## src/rtl/paralelo_serial_pkg.sv

```systemverilog
// -----------------------------------------------------------------------------
// paralelo_serial_pkg
// Definitions shared by the serial link receiver (serial_paralelo) and its
// transmitter (paralelo_serial): default comma symbol, default number of
// aligned commas needed to lock, and the receiver alignment state encoding.
// -----------------------------------------------------------------------------
package paralelo_serial_pkg;

  // Idle/comma byte the transmitter sends when it has no valid payload.
  localparam logic [7:0] COM_SYMBOL_DEF = 8'hBC;

  // Consecutive byte-aligned commas required before data is delivered.
  localparam int         SYNC_COUNT_DEF = 4;

  // Receiver alignment states.
  typedef enum logic [1:0] {
    SEARCH = 2'd0,  // hunting for a comma at any bit offset
    SYNC   = 2'd1,  // byte boundary guessed, confirming with more commas
    ACTIVE = 2'd2   // locked, delivering bytes
  } sp_state_e;

endpackage : paralelo_serial_pkg

```

## src/rtl/serial_paralelo_align.sv

```systemverilog
// -----------------------------------------------------------------------------
// serial_paralelo_align
// Bit-level front end of the receiver: serial shift register, bit counter
// within the current byte, and comma detection on the candidate byte.
//
// Ports
//   i_clk        serial bit clock
//   i_rst_n      asynchronous active-low reset
//   i_data       serial data bit, MSB first
//   i_aligned    1 while a byte boundary is assumed (SYNC/ACTIVE); the bit
//                counter free-runs 0..7, otherwise it is held at 0
//   o_nxt        candidate byte: previous 7 bits plus the current bit
//   o_com_det    o_nxt equals COM_SYMBOL
//   o_byte_done  the current edge completes a byte (bit counter == 7)
// -----------------------------------------------------------------------------
module serial_paralelo_align
  import paralelo_serial_pkg::*;
#(
  parameter logic [7:0] COM_SYMBOL = COM_SYMBOL_DEF
) (
  input  logic       i_clk,
  input  logic       i_rst_n,
  input  logic       i_data,
  input  logic       i_aligned,
  output logic [7:0] o_nxt,
  output logic       o_com_det,
  output logic       o_byte_done
);

  // Only the low 7 bits of the shifted history are ever read, so the oldest
  // bit is simply not stored.
  logic [6:0] r_sr;
  logic [2:0] r_bit_cnt;
  logic [7:0] w_nxt;

  assign w_nxt = {r_sr, i_data};

  // NOTE: sequential state uses non-blocking assignments so every register
  // samples the pre-edge value of its neighbours.
  always_ff @(posedge i_clk or negedge i_rst_n) begin
    if (!i_rst_n) begin
      r_sr      <= '0;
      r_bit_cnt <= '0;
    end else begin
      r_sr      <= w_nxt[6:0];
      // 3-bit counter wraps 7 -> 0 naturally at each byte boundary.
      r_bit_cnt <= i_aligned ? r_bit_cnt + 3'd1 : 3'd0;
    end
  end

  assign o_nxt       = w_nxt;
  assign o_com_det   = (w_nxt == COM_SYMBOL);
  assign o_byte_done = (r_bit_cnt == 3'd7);

endmodule : serial_paralelo_align

```

## src/rtl/serial_paralelo.sv

```systemverilog
// -----------------------------------------------------------------------------
// serial_paralelo
// Serial-to-parallel receiver with comma-based byte alignment. Hunts for
// COM_SYMBOL at any bit offset, confirms SYNC_COUNT aligned commas, then
// delivers one byte every 8 bit clocks for as long as reset stays released.
//
// Ports
//   clk_32f       serial bit clock (rising edge)
//   reset_L       asynchronous active-low reset
//   data_in       serial data, MSB first
//   data_out      last received byte, held 8 cycles
//   valid_out     data_out is payload (not COM_SYMBOL), held 8 cycles
//   byte_stb      one-cycle pulse when data_out/valid_out update
//   active        receiver is locked and delivering data
//   sync_err_cnt  saturating count of SYNC->SEARCH fallbacks; exists only
//                 when the macro SP_SYNC_ERR_CNT_EN is defined
// -----------------------------------------------------------------------------
module serial_paralelo
  import paralelo_serial_pkg::*;
#(
  parameter logic [7:0] COM_SYMBOL = COM_SYMBOL_DEF,
  parameter int         SYNC_COUNT = SYNC_COUNT_DEF
) (
  input  logic       clk_32f,
  input  logic       reset_L,
  input  logic       data_in,
  output logic [7:0] data_out,
  output logic       valid_out,
  output logic       byte_stb,
  output logic       active
`ifdef SP_SYNC_ERR_CNT_EN
  ,
  output logic [7:0] sync_err_cnt
`endif
);

  localparam logic [7:0] SYNC_CNT_B = 8'(SYNC_COUNT);

  sp_state_e  r_state;
  logic [7:0] r_com_cnt;
  logic [7:0] r_data_out;
  logic       r_valid_out;
  logic       r_byte_stb;
  logic       r_active;
`ifdef SP_SYNC_ERR_CNT_EN
  logic [7:0] r_sync_err_cnt;
`endif

  logic [7:0] w_nxt;
  logic       w_com_det;
  logic       w_byte_done;
  logic       w_aligned;

  assign w_aligned = (r_state != SEARCH);

  serial_paralelo_align #(
    .COM_SYMBOL (COM_SYMBOL)
  ) u_align (
    .i_clk       (clk_32f),
    .i_rst_n     (reset_L),
    .i_data      (data_in),
    .i_aligned   (w_aligned),
    .o_nxt       (w_nxt),
    .o_com_det   (w_com_det),
    .o_byte_done (w_byte_done)
  );

  always_ff @(posedge clk_32f or negedge reset_L) begin
    if (!reset_L) begin
      r_state     <= SEARCH;
      r_com_cnt   <= '0;
      r_data_out  <= '0;
      r_valid_out <= 1'b0;
      r_byte_stb  <= 1'b0;
      r_active    <= 1'b0;
`ifdef SP_SYNC_ERR_CNT_EN
      r_sync_err_cnt <= '0;
`endif
    end else begin
      r_byte_stb <= 1'b0;
      case (r_state)
        SEARCH: begin
          // A comma at any offset fixes the byte boundary at this edge;
          // it also counts as the first of the SYNC_COUNT commas.
          if (w_com_det) begin
            r_com_cnt <= 8'd1;
            if (SYNC_CNT_B <= 8'd1) begin
              r_state  <= ACTIVE;
              r_active <= 1'b1;
            end else begin
              r_state <= SYNC;
            end
          end
        end
        SYNC: begin
          if (w_byte_done) begin
            if (w_com_det) begin
              r_com_cnt <= r_com_cnt + 8'd1;
              if (r_com_cnt + 8'd1 == SYNC_CNT_B) begin
                r_state  <= ACTIVE;
                r_active <= 1'b1;
              end
            end else begin
              // Wrong boundary guess: drop back and hunt again.
              r_state   <= SEARCH;
              r_com_cnt <= '0;
`ifdef SP_SYNC_ERR_CNT_EN
              if (r_sync_err_cnt != 8'hFF) r_sync_err_cnt <= r_sync_err_cnt + 8'd1;
`endif
            end
          end
        end
        ACTIVE: begin
          // Lock is kept until reset; commas in the stream are idle bytes.
          if (w_byte_done) begin
            r_data_out  <= w_nxt;
            r_valid_out <= !w_com_det;
            r_byte_stb  <= 1'b1;
          end
        end
        default: r_state <= SEARCH;
      endcase
    end
  end

  assign data_out  = r_data_out;
  assign valid_out = r_valid_out;
  assign byte_stb  = r_byte_stb;
  assign active    = r_active;
`ifdef SP_SYNC_ERR_CNT_EN
  assign sync_err_cnt = r_sync_err_cnt;
`endif

endmodule : serial_paralelo

```

## config.mk

```make
export PLATFORM = ihp-sg13g2
export DESIGN_NAME = serial_paralelo
export DESIGN_NICKNAME = d
export VERILOG_FILES = /design/src/rtl/paralelo_serial_pkg.sv /design/src/rtl/serial_paralelo_align.sv /design/src/rtl/serial_paralelo.sv
export SDC_FILE = /design/constraint.sdc
export NUM_CORES = 1
export LEC_CHECK = 0
export BUFFER_PORTS_ARGS = -buffer_cell sg13g2_buf_2
export CAP_MARGIN = 25
export CORE_MARGIN = 18
export CORE_UTILIZATION = 50
export DETAILED_ROUTE_END_ITERATION = 10
export GPL_TIMING_DRIVEN = 0
export PLACE_DENSITY = 0.72
export SLEW_MARGIN = 20
export SYNTH_ARGS = -nofsm -noshare
export SYNTH_HDL_FRONTEND = slang
export SYNTH_SLANG_ARGS = --single-unit
```

## constraint.sdc

```tcl
create_clock -name clk_32f -period 1.4 [get_ports clk_32f]
set_input_delay 0.14 -clock clk_32f [delete_from_list [all_inputs] [get_ports clk_32f]]
set_output_delay 0.14 -clock clk_32f [all_outputs]
set_load 0.03 [all_outputs]
```

==> results.ini <==
[outcome]
status = finished, final reports clean

[pwr]
p_total_w = 0.001684
ir_drop_uv = 8801
p_per_area_nw_per_um2 = 599.4
p_leak_nw = 140.8

[clock_network]
ctsHoldBuffers = 0
clk_pin_slew_ns = 0.04
cts_resized = 0
htreeDepth = 3
cts_num_sinks = 31
clk_path_buf_depth = 2
cts_buffers = 9
clk_latency_ns = 0.21
cts_setup_buffers = 0
root_buffer = buf_4
cts_tree = done

[timing]
fin_ws_ns = 0.1178
hold_violations = 0
tightestPinTransition_ns = 0.2808
fin_crit_ns = 1.282
rsz0062_at_grt = false
tns_ns = 0
drv_fanout = 0
final_max_slew_viol_count = 0
finClkSkew_ns = 0.009792
finalSetupViolCount = 0
max_slew_margin = 0.8880
max_freq_ghz = 0.7799
finalCritPeriodShare = 0.9159

[layout]
num_antenna_cells = 0
final_cells = 153
final_area_um2 = 2809
areaGrowthSynthToFinish_pct = 12.58
drive_gt1_frac = 0.2288
multiInputGateArea_um2 = 892.7
nNetsFinal = 157
nFillCells = 239
seq_area_um2 = 1519

[floorplanning]
num_rows = 18
core_area_um2 = 4768
io-pin-count = 14
die_x_um = 106.6
fp.dieH_um = 106.6
start_util = 0.5232
num_tap_cells = 0
die_area_um2 = 11370

[drt]
wl_metal4_um = 91
wl_metal3_mm = 1.639
via_count = 973
routedWlPerCell_um = 25.10
wirelength_mm = 3.841
drtIter0Drc = 61
first_pass_iters = 4
viasPerCell = 6.359
antenna_left = 0
wl_metal2_mm = 2.110
drc = 0

[placement]
placed_cell_area_um2 = 2671
gp_routability_congestion = 0.4494
io_buffers = 13
dp_hpwl_mm = 2.849
dpl.cell_count = 143
place_ws_ns = 0.09668

[worst_setup_path]
crit_fanout = 8
slowest_delay_ns = 0.21
worst-endpoint-required_ns = 1.50
cp_slowest_cell = a21o_2
critPathLaunchType = register
worstSetupEndpointType = register
crit_type = reg2reg
path_cells = nor2b_2 -> nand4_1 -> buf_4 -> buf_1 -> a21o_2 -> a22oi_1 -> nand2_1
cp_num_buf_inv = 2
cp.arrival_ns = 1.38
cpLargestDelayFamily = simple AND/OR/NAND/NOR gates

[flow_run]
maxCapViolCount = 0

[global_routing]
grt_max_degree = 9
overflow = 0
antenna_found_initial = 0
grt_pass1_vias = 1003
track_usage = 0.05193
grt_pass1_wl_mm = 6.242

[yosys]
syn-cell-area_um2 = 2495
ys_ff_latch = 31
synth_nets = 125
ys_seq_area_frac = 0.6088
ys_warn_count = 1
synth.distinct_cells = 29
postSynthCellCount = 122
syn_area_per_cell_um2 = 20.45

[min_path]
hp-class = in2reg

-- cells in the mapped netlist --
cell type / n / area [um2]
dfrbpq_1: 31 / 1519
buf_2: 1 / 9.072
and2_1: 4 / 36.29
or4_1: 1 / 14.52
and3_1: 1 / 12.70
o21ai_1: 11 / 99.79
nand2_1: 12 / 87.09
a221oi_1: 1 / 14.52
mux2_2: 3 / 59.88
nand4_1: 1 / 10.89
inv_2: 1 / 7.258
buf_4: 3 / 43.55
nor4_2: 1 / 21.77
nand2b_1: 1 / 9.072
nand3_1: 6 / 54.43
nor2_1: 14 / 101.6
and4_1: 2 / 29.03
a22oi_1: 4 / 43.39
a21oi_1: 3 / 27.22
nor4_1: 1 / 10.89
a21o_2: 1 / 14.52
xor2_1: 1 / 14.52
mux2_1: 7 / 127.0
nor2b_2: 1 / 12.70
nor2b_1: 6 / 54.43
nand3b_1: 1 / 12.70
xnor2_1: 1 / 14.52
nor3_1: 1 / 9.072
buf_8: 1 / 23.59
-- cells in the final DEF, fill, tap and decap left out, drive strengths merged --
master  Yosys  layout
nand3b      1       1
inv         1       2
nor3        1       1
mux2       10      10
buf         5      35
nand2b      1       1
or4         1       1
nand2      12      12
xor2        1       1
nand3       6       6
dfrbpq     31      31
nand4       1       1
a21o        1       1
nor2b       7       7
xnor2       1       1
a22oi       4       4
and3        1       1
and2        4       4
a21oi       3       3
o21ai      11      11
nor2       14      14
nor4        2       2
and4        2       2
a221oi      1       1
-- path summary, 6_finish.rpt --
path                            depth (start not counted)                 startpoint  slack (ns)                         to
worst min-delay path                                    1                    data_in        0.03  u_align.r_sr[0]$_DFF_PN0_
worst max register to register                          7  u_align.r_sr[4]$_DFF_PN0_        0.12   r_com_cnt[4]$_DFFE_PN0P_
max in group asynchronous                               3                    reset_L        0.74    data_out[1]$_DFFE_PN0P_
worst max-delay path                                    7  u_align.r_sr[4]$_DFF_PN0_        0.12   r_com_cnt[4]$_DFFE_PN0P_
min in group asynchronous                               1                    reset_L        0.11     r_state[0]$_DFFE_PN0P_
worst min register to register                          0  u_align.r_sr[1]$_DFF_PN0_        0.22  u_align.r_sr[2]$_DFF_PN0_
-- report_power, final --
part | switching, W | internal, W
registers | 0.00000776 | 0.00119
logic | 0.0000285 | 0.0000167
clock network | 0.000202 | 0.000237
-- sequential cells by signal, indices dropped and copies added (netlist names) --
name	count
u_align.r_sr	7
byte_stb	1
data_out	8
valid_out	1
r_com_cnt	8
active	1
u_align.r_bit_cnt	3
r_state	2
-- cells by family after synthesis --
kind of cell	Yosys count	share of synthesized area
compound gates	20	0.07994
xor+xnor	2	0.01164
buf+inv	6	0.03346
flops	31	0.6088
mux	10	0.07491
simple gates	53	0.1913
-- final cells by class --
| cell class | count | share of cell area |
|---|---|---|
| Buffer | 5 | 0.02713 |
| Clock buffer | 9 | 0.04651 |
| Inverter | 1 | 0.002584 |
| Sequential cell | 31 | 0.5407 |
| Clock inverter | 1 | 0.001938 |
| Timing Repair Buffer | 21 | 0.06331 |
| Multi-Input combinational cell | 85 | 0.3178 |
-- layer usage --
layer,up-vias,share of wire,global-route usage
Metal3,16,0.43,0.07420
Metal2,445,0.55,0.1421
Metal4,0,0.024,0
Metal1,512,-,-
Metal5,-,0,0
-- worst reg2reg max path: stages (launching register included) --
cell	delay [ns]
dfrbpq_1	0.20
nor2b_2	0.11
nand4_1	0.19
buf_4	0.14
buf_1	0.15
a21o_2	0.21
a22oi_1	0.10
nand2_1	0.06
-- metrics by stage --
stage | hold slack (ns) | utilization
3_3_place_gp | 0.2070 | 0.5479
3_5_place_dp | 0.2106 | 0.5601
4_1_cts | 0.02435 | 0.5887
2_1_floorplan | 0.1722 | -
5_1_grt | 0.01280 | 0.5890
6_report | 0.03352 | 0.5890
Note: power is estimated with default switching activity, not from simulation.
